**src/rtl/uart_pkg.sv**
```systemverilog
// Shared UART definitions used by both the transmit and receive paths.
package uart_pkg;

  typedef enum logic [1:0] {
    IDLE,
    START,
    DATA,
    STOP
  } tx_state_t;

  localparam int unsigned DATA_BITS = 8;
  localparam int unsigned STOP_BITS = 1;

  // Clock cycles per bit, rounded to the nearest integer.
  function automatic int unsigned bit_div(input int unsigned clock, input int unsigned baud);
    return (clock + baud / 2) / baud;
  endfunction

endpackage

```
**src/rtl/uart_baud_tick.sv**
```systemverilog
// Bit-period counter: counts 0..BIT_DIV-1 and flags the last cycle of each bit.
module uart_baud_tick #(
  parameter int unsigned BIT_DIV = 1250
) (
  input  logic clk,
  input  logic reset,
  input  logic clear,
  output logic tick
);

  localparam int unsigned CNT_W = (BIT_DIV > 1) ? $clog2(BIT_DIV) : 1;

  logic [CNT_W-1:0] cntQ, cntD;

  assign tick = (cntQ == CNT_W'(BIT_DIV - 1));

  // Next count: synchronous clear wins, otherwise wrap on the last cycle.
  always_comb begin
    cntD = cntQ + CNT_W'(1);
    if (clear || tick) cntD = '0;
  end

  // Count register.
  always_ff @(posedge clk or negedge reset) begin
    if (!reset) cntQ <= '0;
    else        cntQ <= cntD;
  end

endmodule

```
**src/rtl/uart8_tx.sv**
```systemverilog
// 8N1 UART transmitter with a one-byte holding register for gap-free frames.
module uart8_tx
  import uart_pkg::*;
#(
  parameter int unsigned CLOCK_RATE = 12000000,
  parameter int unsigned BAUD_RATE  = 9600
) (
  input  logic       clk,
  input  logic       reset,
  input  logic       txEn,
  input  logic       txStart,
  input  logic [7:0] txData,
  output logic       txReady,
  output logic       txBusy,
  output logic       txDone,
  output logic       txOut
);

  localparam int unsigned BIT_DIV = bit_div(CLOCK_RATE, BAUD_RATE);
  localparam int unsigned IDX_W   = $clog2(DATA_BITS);
  localparam logic [IDX_W-1:0] LAST_IDX = IDX_W'(DATA_BITS - 1);

  tx_state_t stateQ, stateD;

  logic [7:0]       holdQ, holdD;
  logic             holdFullQ, holdFullD;
  logic [7:0]       shiftQ, shiftD;
  logic [IDX_W-1:0] bitIdxQ, bitIdxD;
  logic             tick;
  logic             accept;
  logic             loadShift;

  // Counter is held at zero while idle so the start bit gets a full period.
  uart_baud_tick #(
    .BIT_DIV(BIT_DIV)
  ) uBaud (
    .clk  (clk),
    .reset(reset),
    .clear(stateQ == IDLE),
    .tick (tick)
  );

  assign txReady   = !holdFullQ;
  assign accept    = txStart && !holdFullQ;
  // Shifter is refilled from idle, or straight from the final stop cycle.
  assign loadShift = ((stateQ == IDLE) || ((stateQ == STOP) && tick)) && holdFullQ && txEn;

  // State register.
  always_ff @(posedge clk or negedge reset) begin
    if (!reset) stateQ <= IDLE;
    else        stateQ <= stateD;
  end

  // Next-state logic; a started frame always runs to its stop bit.
  always_comb begin
    stateD = stateQ;
    unique case (stateQ)
      IDLE:    if (holdFullQ && txEn) stateD = START;
      START:   if (tick) stateD = DATA;
      DATA:    if (tick && (bitIdxQ == LAST_IDX)) stateD = STOP;
      STOP:    if (tick) stateD = (holdFullQ && txEn) ? START : IDLE;
      default: stateD = IDLE;
    endcase
  end

  // Line and status outputs decoded from state.
  always_comb begin
    txOut  = 1'b1;
    txBusy = 1'b1;
    txDone = 1'b0;
    unique case (stateQ)
      IDLE:    txBusy = 1'b0;
      START:   txOut  = 1'b0;
      DATA:    txOut  = shiftQ[0];
      STOP:    txDone = tick;
      default: txBusy = 1'b0;
    endcase
  end

  // Holding register, shifter and bit index next-state.
  always_comb begin
    holdD     = holdQ;
    holdFullD = holdFullQ;
    shiftD    = shiftQ;
    bitIdxD   = bitIdxQ;
    if (loadShift) begin
      shiftD    = holdQ;
      holdFullD = 1'b0;
    end else if ((stateQ == DATA) && tick) begin
      shiftD  = {1'b0, shiftQ[7:1]};
      bitIdxD = bitIdxQ + IDX_W'(1);
    end
    if ((stateQ == START) && tick) bitIdxD = '0;
    // accept and loadShift are exclusive: loading needs a full holding register.
    if (accept) begin
      holdD     = txData;
      holdFullD = 1'b1;
    end
  end

  // Datapath registers.
  always_ff @(posedge clk or negedge reset) begin
    if (!reset) begin
      holdQ     <= '0;
      holdFullQ <= 1'b0;
      shiftQ    <= '0;
      bitIdxQ   <= '0;
    end else begin
      holdQ     <= holdD;
      holdFullQ <= holdFullD;
      shiftQ    <= shiftD;
      bitIdxQ   <= bitIdxD;
    end
  end

endmodule

```
**config.mk**
```make
export PLATFORM = asap7
export DESIGN_NAME = uart8_tx
export DESIGN_NICKNAME = d
export VERILOG_FILES = /design/src/rtl/uart_pkg.sv /design/src/rtl/uart_baud_tick.sv /design/src/rtl/uart8_tx.sv
export SDC_FILE = /design/constraint.sdc
export NUM_CORES = 1
export LEC_CHECK = 0
export ABC_AREA = 1
export BUFFER_PORTS_ARGS = -buffer_cell BUFx4_ASAP7_75t_R
export CAP_MARGIN = 40
export CORE_UTILIZATION = 60
export CORNER = BC
export DETAILED_ROUTE_END_ITERATION = 10
export HOLD_SLACK_MARGIN = 2.0
export PLACE_DENSITY = 0.81
export SLEW_MARGIN = 20
export SYNTH_ARGS = -nofsm -noshare
export SYNTH_HDL_FRONTEND = slang
export SYNTH_SLANG_ARGS = --single-unit
```
**constraint.sdc**
```tcl
# times in ps, capacitances in fF
create_clock -name clk -period 517 [get_ports clk]
set_input_delay 0 -clock clk [delete_from_list [all_inputs] [get_ports clk]]
set_output_delay 0 -clock clk [all_outputs]
set_load 1 [all_outputs]
```
==> summary.txt, run 1 <==
Global routing
  • Total grt overflow: 0
  • Largest net degree at the start of global routing: 34
  • Vias in the first global route: 1824
  • Gr usage total: about 7.8%
  • First-pass GRT wire length: 783 microns

Finish
  • Ant. Diodes: 0
  • Layout cell share with drive strength beyond 1: 29.9%
  • Final core utilization: 75.8%
  • Fin area: 35.6 sq um
  • Nets: between 200 and 300
  • Fillers: 256
  • Area growth syn-to-layout: 20.8%

Status
  • Status: finished, final reports clean

Timing
  • Final hold vios: 0
  • Setup tns final: 0 ps
  • Fmax: ~4300 MHz
  • Skew final: ~3.1 ps
  • Clock period minus final worst setup slack: between 200 and 250 ps
  • Slew margin rel.: 63.5%
  • # setup viols final: 0
  • Hold Slack: roughly 2 ps
  • Worst Tran Pin Value: 117 ps
  • Max-slew violations: 0
  • RSZ-0062 raised after global routing: no
  • Final period util: around 45%

Critical path
  • Critical path peak fanout: 12
  • CP Class: flip-flop to flip-flop
  • R2R cell count: 7
  • R2r endpoint: shiftQ[7]$_DFFE_PN0P_
  • R2R Setup Slk: 286 ps
  • CP Capture Type: flip-flop
  • Crit path launch type: flip-flop
  • Launching point of the worst reg2reg path: uBaud.cntQ[7]$_DFF_PN0_
  • CP required: 550 ps
  • Worst Path Arrival: ~260 ps

Clock tree
  • Clk sink count: 33
  • CTS resizes: 0
  • Clock slew at reported path FFs: about 22 ps
  • Clk buf depth: 2
  • H-tree levels: 2
  • Root buffer cell: BUFx2
  • Post-CTS Setup Inserts: 0
  • CTS Buf Count: 5
  • Worst skew pair latency: 37 ps
  • CTS tree: built

Power
  • Internal Power: 0.124 mW
  • Power share of the clock group: 30.5%
  • Gate power share: 22.6%
  • Sequential power share: 46.8%
  • Leakage: 17.9 nW
  • Peak supply drop: ~0.0012 V
  • Pwr dens: a little over 5000 nW/um^2
  • Switching share of power: 30.9%
  • Net Sw Power: 0.0554 mW

Min path
  • Hold Path Class: input pin to asynchronous set/reset pin

Route
  • DR WL/cell: about 1.4 microns
  • Via count: 1867
  • Final ANT Viol Nets: 0
  • Drt pass-1 iters: 2
  • Vias/cell: 5.69
  • Initial drt markers: 14
  • Final wirelength: 456 microns
  • # DRC: 0

Placed design
  • Placed cell areas: between 30 and 40 sq um
  • Hpwl dp: 309 microns
  • RD Place Congestion: 0.529
  • Buffers on Ports: 15

Yosys
  • Number of synthesis warnings: 1
  • Syn Std Cell Area: 29.5 sq um
  • Synth cell types: 28
  • Seq cells post-synth: 33
  • Synthesized instance count: 203
  • Register area share after synthesis: a little over two fifths
  • Mean Syn Cell Area: 0.145 sq um

Flow run
  • Max-Cap Viols: 0

Floorplanning
  • Die Y: approximately 9 microns
  • Die Wd: 9.01 microns
  • Row count: 25
  • Total core area: 47.0 sq um
  • Io pins: 16
  • Initial core utilization: 62.7%
  • Die area: 81.2 sq um
cells by family (layout without fill, tap and decap cells):
| group | count (synthesis) | after routing | share of synthesized area [%] |
|---|---|---|---|
| simple gates | 88 | 88 | 34.6 |
| buf+inv | 44 | 87 | 9.10 |
| compound gates | 33 | 33 | 11.5 |
| flops | 33 | 33 | 42.4 |
| xor+xnor | 4 | 4 | 2.22 |
| other cells | 1 | 33 | 0.148 |
cells in the mapped netlist, drive strengths merged:
master	instances	area share, %
INV	39	6.5
AND4	1	0.35
DFFASRHQN	33	42
NAND3	10	5.4
TIEHI	1	0.15
AND3	7	2.5
OA21	3	1.0
AND2	6	2.2
NOR3	8	4.8
AOI22	1	0.49
AOI21	9	3.6
BUF	5	2.6
NOR2	26	8.1
XOR2	4	2.2
OAI21	5	2.0
NAND2	30	11
AO21	15	4.4
worst max-delay path by stage:
| stage | slack, ps | to | depth (start not counted) | from |
|---|---|---|---|---|
| 5_1_grt | 280 | shiftQ[7]$_DFFE_PN0P_ | 7 | uBaud.cntQ[7]$_DFF_PN0_ |
| 3_5_place_dp | 290 | shiftQ[7]$_DFFE_PN0P_ | 7 | uBaud.cntQ[7]$_DFF_PN0_ |
| 4_1_cts | 288 | shiftQ[7]$_DFFE_PN0P_ | 7 | uBaud.cntQ[7]$_DFF_PN0_ |
| 2_1_floorplan | 340 | shiftQ[0]$_DFFE_PN0P_ | 8 | uBaud.cntQ[4]$_DFF_PN0_ |
| 6_report | 286 | shiftQ[7]$_DFFE_PN0P_ | 7 | uBaud.cntQ[7]$_DFF_PN0_ |
| 3_3_place_gp | 294 | shiftQ[7]$_DFFE_PN0P_ | 7 | uBaud.cntQ[7]$_DFF_PN0_ |
critical path, stage by stage, from the launching register on:
cell and delay [ps]:
DFFASRHQNx1 55, NOR2x1 19, INVx1 11, NOR2x1 10, NAND3x1 54, AOI21x1 43
NAND2x1 22, OAI21x1 10
routing by layer:
metal | track usage, % | vias to the layer above | routed length (microns)
M3 | 15.9 | 94 | 232
M6 | 0 | 0 | 0
M7 | 0 | - | 0
M2 | 16.8 | 1018 | 171
M5 | 2.56 | 0 | 12
M4 | 2.71 | 17 | 39
M1 | - | 738 | -
sequential cells by signal, indices dropped and copies added (netlist names):
signal / flops
holdFullQ: 1
stateQ: 2
holdQ: 8
uBaud.cntQ: 11
bitIdxQ: 3
shiftQ: 8
placed cells by master, fill, tap and decap left out, drive strengths merged:
| master | instances |
|---|---|
| XOR2 | 4 |
| AND3 | 7 |
| AND2 | 6 |
| AND4 | 1 |
| NAND2 | 30 |
| NAND3 | 10 |
| OA21 | 3 |
| NOR2 | 26 |
| AOI21 | 9 |
| BUF | 48 |
| OAI21 | 5 |
| INV | 39 |
| TIEHI | 33 |
| AOI22 | 1 |
| NOR3 | 8 |
| DFFASRHQN | 33 |
| AO21 | 15 |
stage by stage:
| stage | setup slack (ps) | power [mW] | cells |
|---|---|---|---|
| after floorplan | 340 | 0.108 | 235 |
| after global placement | 294 | 0.115 | 295 |
| after detailed placement | 290 | 0.115 | 295 |
| after CTS | 288 | 0.179 | 327 |
| after global routing | 280 | 0.185 | 328 |
| final | 286 | 0.179 | 328 |
power by group through the flow:
| stage | registers (mW) | clock network (mW) | logic (mW) |
|---|---|---|---|
| 3_5_place_dp | 0.0858 | 0 | 0.0291 |
| 2_1_floorplan | 0.0853 | 0 | 0.0223 |
| 5_1_grt | 0.0845 | 0.0577 | 0.0429 |
| 4_1_cts | 0.0838 | 0.0553 | 0.0398 |
| 6_report | 0.0839 | 0.0547 | 0.0406 |
| 3_3_place_gp | 0.0858 | 0 | 0.0288 |
timing repair:
action,in CTS,in global routing
setup endpoints to repair,0,0
hold endpoints to repair,41,1
hold buffers,25,1
final cells by class:
| type | count | area, sq um | area share, % |
|---|---|---|---|
| multi-input combinational | 125 | 14.3 | 40.0 |
| inverter | 39 | 1.91 | 5.36 |
| sequential | 33 | 12.5 | 35.1 |
| tie | 33 | 1.44 | 4.05 |
| tap | 50 | 1.46 | 4.09 |
| timing repair buffer | 41 | 3.43 | 9.62 |
| clock buffer | 7 | 0.612 | 1.72 |
(Power assumes the default switching activity.)
==> run 2, diff against run 1 <==
--- a/config.mk
+++ b/config.mk
@@ -5,14 +5,14 @@
 export SDC_FILE = /design/constraint.sdc
 export NUM_CORES = 1
 export LEC_CHECK = 0
-export ABC_AREA = 1
+export ABC_AREA = 0
 export BUFFER_PORTS_ARGS = -buffer_cell BUFx4_ASAP7_75t_R
 export CAP_MARGIN = 40
-export CORE_UTILIZATION = 60
+export CORE_UTILIZATION = 53
 export CORNER = BC
 export DETAILED_ROUTE_END_ITERATION = 10
 export HOLD_SLACK_MARGIN = 2.0
-export PLACE_DENSITY = 0.81
+export PLACE_DENSITY = 0.77
 export SLEW_MARGIN = 20
 export SYNTH_ARGS = -nofsm -noshare
 export SYNTH_HDL_FRONTEND = slang
==> constraint.sdc (replaced) <==
# times in ps, capacitances in fF
create_clock -name clk -period 200 [get_ports clk]
set_input_delay 0 -clock clk [delete_from_list [all_inputs] [get_ports clk]]
set_output_delay 0 -clock clk [all_outputs]
set_load 1 [all_outputs]
==> run 2 against run 1 <==
  * Register-to-register slack worse by 280 ps
  * Synthesized cell count shrank 19%
  * Wire length shrank 4.4%
  * Sequential cell count is the same
  * Total power rose by 130%
  * Cell area shrank 7.7%
  * First-iteration DRC count up 140%
  * Utilization shrank 0.55 points
  * Clock power grew to 2.8 times the previous value
  * Cell count down 6.4%
  * Critical path type is now flip-flop to output pin
  * Largest power group unchanged
==> summary.txt, run 2 <==
Yosys
  • Register area share after synthesis: 50.6% (was 42.4%)
  • Synth top area cells: DFFASRHQNx1, NAND2x1, OA21x2, AND3x1, AO221x1 (was DFFASRHQNx1, NOR2x1, NAND2x2, NAND3x1, NAND2x1)
  • Synthesized instance count: 164 (was 203)
  • Synth async-reset ratio: 100% (unchanged)
  • Number of synthesis warnings: 1 (unchanged)
  • Yosys top cell area share: 50.6% (was 42.4%)
  • Post-synth top area cell: DFFASRHQNx1 (unchanged)
  • Most common cell in the netlist: DFFASRHQNx1 (unchanged)
  • Mean Syn Cell Area: 0.151 sq um (was 0.145 sq um)
  • Most used DFF post-synth: DFFASRHQNx1 (unchanged)
  • Seq cells post-synth: 33 (unchanged)
  • Synth cell types: 29 (was 28)
  • Syn Std Cell Area: 24.7 sq um (was 29.5 sq um)
  • Post-synth top cells: DFFASRHQNx1, INVx1, NAND2x1 (was DFFASRHQNx1, INVx1, NOR2x1)

Flow run
  • Max-Cap Viols: 0 (unchanged)

Timing
  • Skew final: 3.42 ps (was 3.13 ps)
  • Fmax: between 5000 and 6000 MHz
  • Worst Tran Pin Value: 111 ps (was 117 ps)
  • Max-slew violations: 0 (unchanged)
  • Slew margin rel.: 65.2% (was 63.5%)
  • Hold Slack: 3.37 ps (was 1.97 ps)
  • Worst Setup Slack, final: 3.57 ps (was 286 ps)
  • Final hold vios: 0 (unchanged)
  • RSZ-0062 raised after global routing: yes (was no)
  • Clock period minus final worst setup slack: 196 ps
  • # setup viols final: 0 (unchanged)
  • Final period util: between 90% and 100%

Floorplanning
  • Die area: 77.9 sq um (was 81.2 sq um)
  • Initial core utilization: 56.5% (was 62.7%)
  • Die Y: 8.83 microns (was 9.01 microns)
  • Die Wd: 8.83 microns (was 9.01 microns)
  • Total core area: 43.7 sq um (was 47.0 sq um)
  • Row count: 24 (was 25)
  • Io pins: 16 (unchanged)

Critical path
  • Worst Path Arrival: 196 ps (was 263 ps)
  • Crit path launch type: flip-flop (unchanged)
  • CP Class: flip-flop to output pin (was flip-flop to flip-flop)
  • CP Capture Type: output pin (was flip-flop)
  • Critical path peak fanout: 4 (was 12)
  • CP required: 200 ps (was 550 ps)

Placed design
  • Setup WS pre-CTS: 4.33 ps (was 290 ps)
  • Placed cell areas: 30.0 sq um (was 33.1 sq um)
  • Buffers on Ports: 15 (unchanged)
  • Hpwl dp: 317 microns (was 309 microns)
  • RD Place Congestion: 0.548 (was 0.529)

Route
  • WL M3: 220 microns (was 232 microns)
  • Routed wl M4: 44 microns (was 39 microns)
  • Top Layer Used: M5 (unchanged)
  • Vias/cell: 6.06 (was 5.69)
  • Drt pass-1 iters: 3 (was 2)
  • M2 Wirelength: 155 microns (was 171 microns)
  • Initial drt markers: 33 (was 14)
  • DR WL/cell: 1.42 microns (was 1.39 microns)
  • # DRC: 0 (unchanged)
  • Final wirelength: 436 microns (was 456 microns)
  • Via count: 1861 (was 1867)
  • Final ANT Viol Nets: 0 (unchanged)

Power
  • Switching share of power: 28.0% (was 30.9%)
  • Internal Power: 0.294 mW (was 0.124 mW)
  • Peak supply drop: 0.00278 V (was 0.00116 V)
  • Gate power share: 12.3% (was 22.6%)
  • Sequential power share: 49.8% (was 46.8%)
  • Pwr dens: 12400 nW/um^2 (was 5030 nW/um^2)
  • Power share of the clock group: 37.9% (was 30.5%)
  • Net Sw Power: 0.114 mW (was 0.0554 mW)
  • Overall power: 0.408 mW (was 0.179 mW)
  • Leakage: 18.2 nW (was 17.9 nW)

Clock tree
  • Worst skew pair latency: 37 ps (about the same)
  • Clock slew at reported path FFs: 23 ps (was 22 ps)
  • H-tree levels: 2 (unchanged)
  • Clk buf depth: 2 (unchanged)
  • CTS Buf Count: 5 (unchanged)
  • Root buffer cell: BUFx2 (unchanged)
  • CTS resizes: 0 (unchanged)
  • CTS tree: built (unchanged)
  • Clk sink count: 33 (unchanged)

Finish
  • Most frequent cells in the layout: DFFASRHQNx1, TIEHIx1, BUFx2 (was DFFASRHQNx1, TIEHIx1, INVx1, BUFx2, NOR2x1)
  • Multi-input gate area: 10.8 sq um (was 14.3 sq um)
  • Fin area: 32.9 sq um (was 35.6 sq um)
  • Nets: 271 (was 290)
  • Layout cell share with drive strength beyond 1: 37.5% (was 29.9%)
  • Largest regs: uBaud.cntQ (11), holdQ (8), shiftQ (8) (unchanged)
  • Fillers: 231 (was 256)
  • Area growth syn-to-layout: 33.2% (was 20.8%)
  • Top reg by flops: uBaud.cntQ (unchanged)
  • Largest register FFs: 11 (unchanged)
  • Register area: 12.5 sq um (unchanged)
  • Ant. Diodes: 0 (unchanged)

Global routing
  • First-pass GRT wire length: 718 microns (was 783 microns)
  • Largest net degree at the start of global routing: 34 (unchanged)
  • Gr usage total: 7.21% (was 7.77%)
  • Total grt overflow: 0 (unchanged)
  • Vias in the first global route: 1728 (was 1824)

Min path
  • Hold Path Class: input pin to flip-flop (was input pin to asynchronous set/reset pin)

Status
  • Status: finished, final reports clean (unchanged)
## run 2: cell families after synthesis
family	synth area share, %
compound gates	16.2
xor+xnor	2.60
buf+inv	5.61
flops	50.6
other cells	0.177
simple gates	24.7
## run 2: final timing paths
check                                        startpoint                        to  slack (ps)  depth (start not counted)
worst max-delay path            uBaud.cntQ[6]$_DFF_PN0_                    txDone           4                          6
worst min-delay path                          txData[5]      holdQ[5]$_DFFE_PN0P_           3                          4
worst max register to register  uBaud.cntQ[1]$_DFF_PN0_  uBaud.cntQ[10]$_DFF_PN0_           6                          5
worst min register to register     holdQ[7]$_DFFE_PN0P_      holdQ[7]$_DFFE_PN0P_          49                          2
max in group asynchronous                         reset   uBaud.cntQ[3]$_DFF_PN0_         158                          4
min in group asynchronous                         reset      holdQ[7]$_DFFE_PN0P_          12                          4
## run 2: critical path, stage by stage (launching register included)
cell         delay (ps)
DFFASRHQNx1          46
BUFx3                19
NOR2x1                9
AND3x1               20
AND4x1               29
AND3x1               19
BUFx4                17
## run 2: power by group through the flow
| stage | Clock [mW] | Sequential [mW] | Combinational, mW |
|---|---|---|---|
| 6_report | 0.155 | 0.203 | 0.0501 |
| 5_1_grt | 0.162 | 0.204 | 0.0525 |
| 4_1_cts | 0.155 | 0.203 | 0.0477 |
| 3_5_place_dp | 0 | 0.209 | 0.0388 |
| 3_3_place_gp | 0 | 0.209 | 0.0383 |
| 2_1_floorplan | 0 | 0.208 | 0.0247 |
## run 2: area by class of cell
cell class                      count  share of cell area [%]
Clock buffer                        6                    1.82
Tap cell                           48                    4.26
Timing Repair Buffer               61                    15.8
Inverter                           21                    2.79
Sequential cell                    33                    38.0
Tie cell                           33                    4.39
Clock inverter                      1                   0.222
Multi-Input combinational cell    104                    32.7
## run 2: metal layers
layer  vias to the layer above  global-route usage, %
M1                         719                      -
M2                        1016                   15.3
M3                         109                   14.6
M4                          17                   2.61
M5                           0                   2.67
M6                           0                      0
M7                           -                      0
## run 2: timing repair
| item | CTS | global route |
|---|---|---|
| setup buffers | 0 | 4 |
| setup endpoints to repair | 0 | 2 |
| hold buffers | 21 | 4 |
| hold endpoints to repair | 43 | 4 |
## run 2: metrics by stage
stage          TNS [ps]  instances  util, %
2_1_floorplan     -9.89        196        -
3_3_place_gp          0        271     68.7
3_5_place_dp          0        271     68.7
4_1_cts               0        299     73.7
5_1_grt           -2.22        307     75.2
6_report              0        307     75.2
==> run 3, diff against run 2 <==
--- a/config.mk
+++ b/config.mk
@@ -7,13 +7,15 @@
 export LEC_CHECK = 0
 export ABC_AREA = 0
 export BUFFER_PORTS_ARGS = -buffer_cell BUFx4_ASAP7_75t_R
-export CAP_MARGIN = 40
-export CORE_UTILIZATION = 53
+export CAP_MARGIN = 20
+export CORE_UTILIZATION = 54
 export CORNER = BC
 export DETAILED_ROUTE_END_ITERATION = 10
-export HOLD_SLACK_MARGIN = 2.0
-export PLACE_DENSITY = 0.77
+export HOLD_SLACK_MARGIN = 3.0
+export PLACE_DENSITY = 0.78
 export SLEW_MARGIN = 20
 export SYNTH_ARGS = -nofsm -noshare
 export SYNTH_HDL_FRONTEND = slang
+export SYNTH_HIERARCHICAL = 1
+export SYNTH_MINIMUM_KEEP_SIZE = 0
 export SYNTH_SLANG_ARGS = --single-unit
==> run 3 against run 2 <==
  * The flow now finishes with violations (setup timing)
  * Sequential power is 10% higher
  * Die area is 2.4% higher
  * Clock power down 15%
  * Register-to-register slack got worse by 29 ps
  * Worst setup slack lost 27 ps
  * Combinational power grew 55%
  * Synthesized cell count is 1.2% higher
  * Via count grew 1.7%
  * Cell count rose by 1.3%
  * Sequential share of layout area is 1.7 points lower
  * Utilization fell by 0.84 points
  * First-iteration DRC count up 6.1%
==> summary.txt, run 3 <==
Route
  • Routed wl M4: 47 microns (was 44 microns)
  • Initial drt markers: 35 (was 33)
  • WL M3: 253 microns (was 220 microns)
  • M2 Wirelength: 180 microns (was 155 microns)
  • DR WL/cell: 1.58 microns (was 1.42 microns)
  • # DRC: 0 (unchanged)
  • Final wirelength: 491 microns (was 436 microns)
  • Vias/cell: 6.08 (was 6.06)
  • Drt pass-1 iters: 3 (unchanged)
  • Via count: 1892 (was 1861)
  • Final ANT Viol Nets: 0 (unchanged)

Critical path
  • Crit-path cells: OR3x1 -> OR5x1 -> NOR2x2 -> INVx3 -> OR3x1 -> BUFx6f -> BUFx12f -> AOI211x1 -> AO21x2 (was BUFx3 -> NOR2x1 -> AND3x1 -> AND4x1 -> AND3x1 -> BUFx4)
  • Worst Path Arrival: 247 ps (was 196 ps)
  • Origin of the worst setup path: uBaud/cntQ[7]$_DFF_PN0_ (was uBaud.cntQ[6]$_DFF_PN0_)
  • CP Capture Type: flip-flop (was output pin)
  • Critical path peak fanout: 8 (was 4)
  • Most frequent cell on the critical path: OR3x1 (was AND3x1)
  • CP peak stage delay: 46 ps (about the same)
  • Crit path launch type: flip-flop (unchanged)
  • R2R cell count: 9 (was 5)
  • CP required: 224 ps (was 200 ps)
  • Critical Path End: shiftQ[2]$_DFFE_PN0P_ (was txDone)
  • R2R Setup Slk: -23 ps (was 6 ps)
  • Slowest cell on crit path: DFFASRHQNx1 (unchanged)
  • Launching point of the worst reg2reg path: uBaud/cntQ[7]$_DFF_PN0_ (was uBaud.cntQ[1]$_DFF_PN0_)
  • R2r endpoint: shiftQ[2]$_DFFE_PN0P_ (was uBaud.cntQ[10]$_DFF_PN0_)
  • CP Class: flip-flop to flip-flop (was flip-flop to output pin)

Clock tree
  • Root buffer cell: BUFx2 (unchanged)
  • Clk buf depth: 2 (unchanged)
  • H-tree levels: 2 (unchanged)
  • Clk sink count: 33 (unchanged)
  • Clock slew at reported path FFs: 21 ps (was 23 ps)
  • CTS Buf Count: 5 (unchanged)
  • CTS tree: built (unchanged)
  • Worst skew pair latency: 37 ps (about the same)

Yosys
  • Yosys top cell area share: 48.2% (was 50.6%)
  • Register area share after synthesis: 48.2% (was 50.6%)
  • Synthesized instance count: 166 (was 164)
  • Number of synthesis warnings: 33 (was 1)
  • Most common cell in the netlist: DFFASRHQNx1 (unchanged)
  • Seq cells post-synth: 33 (unchanged)
  • Synth cell types: 33 (was 29)
  • Synth async-reset ratio: 100% (unchanged)
  • Syn Std Cell Area: 25.9 sq um (was 24.7 sq um)
  • Mean Syn Cell Area: 0.156 sq um (was 0.151 sq um)
  • Post-synth top area cell: DFFASRHQNx1 (unchanged)
  • Synth top area cells: DFFASRHQNx1, OA21x2, AOI211x1, NAND2x1, AO21x2 (was DFFASRHQNx1, NAND2x1, OA21x2, AND3x1, AO221x1)
  • Most used DFF post-synth: DFFASRHQNx1 (unchanged)
  • Post-synth top cells: DFFASRHQNx1, OA21x2, NAND2x1 (was DFFASRHQNx1, INVx1, NAND2x1)

Timing
  • Slew margin rel.: 66.2% (was 65.2%)
  • RSZ-0062 raised after global routing: yes (unchanged)
  • Worst Tran Pin Value: 108 ps (was 111 ps)
  • Worst Setup Slack, final: -23.2 ps (was 3.57 ps)
  • Final hold vios: 0 (unchanged)
  • Hold Slack: 4.78 ps (was 3.37 ps)
  • Setup tns final: -244 ps (was 0 ps)
  • Max-slew violations: 0 (unchanged)
  • Final period util: 112% (was 98.2%)
  • # setup viols final: 14 (was 0)
  • Clock period minus final worst setup slack: 223 ps (was 196 ps)
  • Skew final: 2.48 ps (was 3.42 ps)
  • Fmax: 4480 MHz (was 5090 MHz)

Min path
  • Hold path start: txData[0] (was txData[5])
  • Hold Path Class: input pin to flip-flop (unchanged)
  • Hold Path Depth: 4 (unchanged)

Floorplanning
  • Die Y: 8.93 microns (was 8.83 microns)
  • Initial core utilization: 56.0% (was 56.5%)
  • Io pins: 16 (unchanged)
  • Die Wd: 8.93 microns (was 8.83 microns)
  • Die area: 79.7 sq um (was 77.9 sq um)
  • Row count: 25 (was 24)
  • Total core area: 46.3 sq um (was 43.7 sq um)

Placed design
  • RD Place Congestion: 0.524 (was 0.548)
  • Hpwl dp: 325 microns (was 317 microns)
  • Buffers on Ports: 15 (unchanged)

Flow run
  • Max-Cap Viols: 0 (unchanged)

Global routing
  • First-pass GRT wire length: 797 microns (was 718 microns)
  • Gr usage total: 8.01% (was 7.21%)
  • Total grt overflow: 0 (unchanged)
  • Vias in the first global route: 1740 (was 1728)
  • Largest net degree at the start of global routing: 34 (unchanged)

Finish
  • Area growth syn-to-layout: 32.7% (was 33.2%)
  • Most frequent cells in the layout: DFFASRHQNx1, TIEHIx1, BUFx2 (unchanged)
  • Nets: 272 (was 271)
  • Layout cell share with drive strength beyond 1: 46.4% (was 37.5%)
  • Largest register FFs: 11 (unchanged)
  • Ant. Diodes: 0 (unchanged)
  • Largest regs: uBaud/cntQ (11), holdQ (8), shiftQ (8) (was uBaud.cntQ (11), holdQ (8), shiftQ (8))
  • Top reg by flops: uBaud/cntQ (was uBaud.cntQ)

Power
  • Leakage: 20.5 nW (was 18.2 nW)
  • Overall power: 0.432 mW (was 0.408 mW)
  • Peak supply drop: 0.00315 V (was 0.00278 V)
  • Pwr dens: 12600 nW/um^2 (was 12400 nW/um^2)

Status
  • Failing checks: setup timing
  • Status: finished with violations (was finished, final reports clean)
-- run 3: changes by cell type after synthesis, moves of 4 or more --
cell / delta
OA21x2: +5
AO21x2: +10
INVx1: -8
AO221x1: -7
AOI211x1: +8
AOI21x1: +8
AND3x1: -4
NOR2x1: -8
-- run 3: cell type report --
type | count | area, sq um
Tie cell | 33 | 1.44
Timing Repair Buffer | 62 | 5.61
Clock buffer | 8 | 0.583
Inverter | 14 | 0.671
Multi-Input combinational cell | 111 | 12.1
Sequential cell | 33 | 12.5
Fill cell | 218 | 11.9
Tap cell | 50 | 1.46
-- run 3: worst min-delay path by stage --
stage                                        end  slack, ps
final                       holdQ[0]$_DFFE_PN0P_          5
after global routing        holdQ[6]$_DFFE_PN0P_          3
after CTS                   holdQ[1]$_DFFE_PN0P_          4
after detailed placement   shiftQ[2]$_DFFE_PN0P_         13
after global placement     shiftQ[6]$_DFFE_PN0P_         12
after floorplan           bitIdxQ[0]$_DFFE_PN0P_        -17
-- run 3: critical path, delay by kind of cell, from the launching register on --
family          cells  cell delay [ps]
simple gates        4               99
compound gates      2               28
flops               1               46
buf+inv             3               37
-- run 3: layer usage --
metal	vias up	share of wire, %	GRT usage, %
M1	731	-	-
M2	1032	37	17.5
M3	116	52	16.4
M4	13	9.6	2.94
M5	0	2.0	2.31
M6	0	0	0
M7	-	0	0
-- run 3: what timing repair did --
item                                   4_1_cts  5_1_grt
hold buffers                                18        3
pin swaps                                   14        4
setup endpoints to repair                   13       15
gates cloned                                 2        0
gates resized for setup                      9        0
setup buffers                                5        5
endpoints found under the hold margin       41        3
-- run 3: power breakdown --
group	switching [mW]	internal [mW]
logic	0.0332	0.0443
registers	0.0209	0.203
clock network	0.0784	0.0526
total	0.132	0.300
-- run 3: kinds of logic after synthesis --
| group | share of synthesized area, % |
|---|---|
| flops | 48.2 |
| simple gates | 17.4 |
| buf+inv | 5.79 |
| xor+xnor | 2.47 |
| compound gates | 25.8 |
| other cells | 0.337 |
-- run 3: metrics by stage --
stage	cells	util, %	area, sq um	setup slack (ps)
finish	311	74.4	34.4	-23.2
CTS	303	72.9	33.8	-23.7
floorplan	197	-	27.4	-18.7
global placement	271	67.1	31.1	-8.58
global route	311	74.4	34.4	-27.2
detailed placement	271	67.1	31.1	-11.5
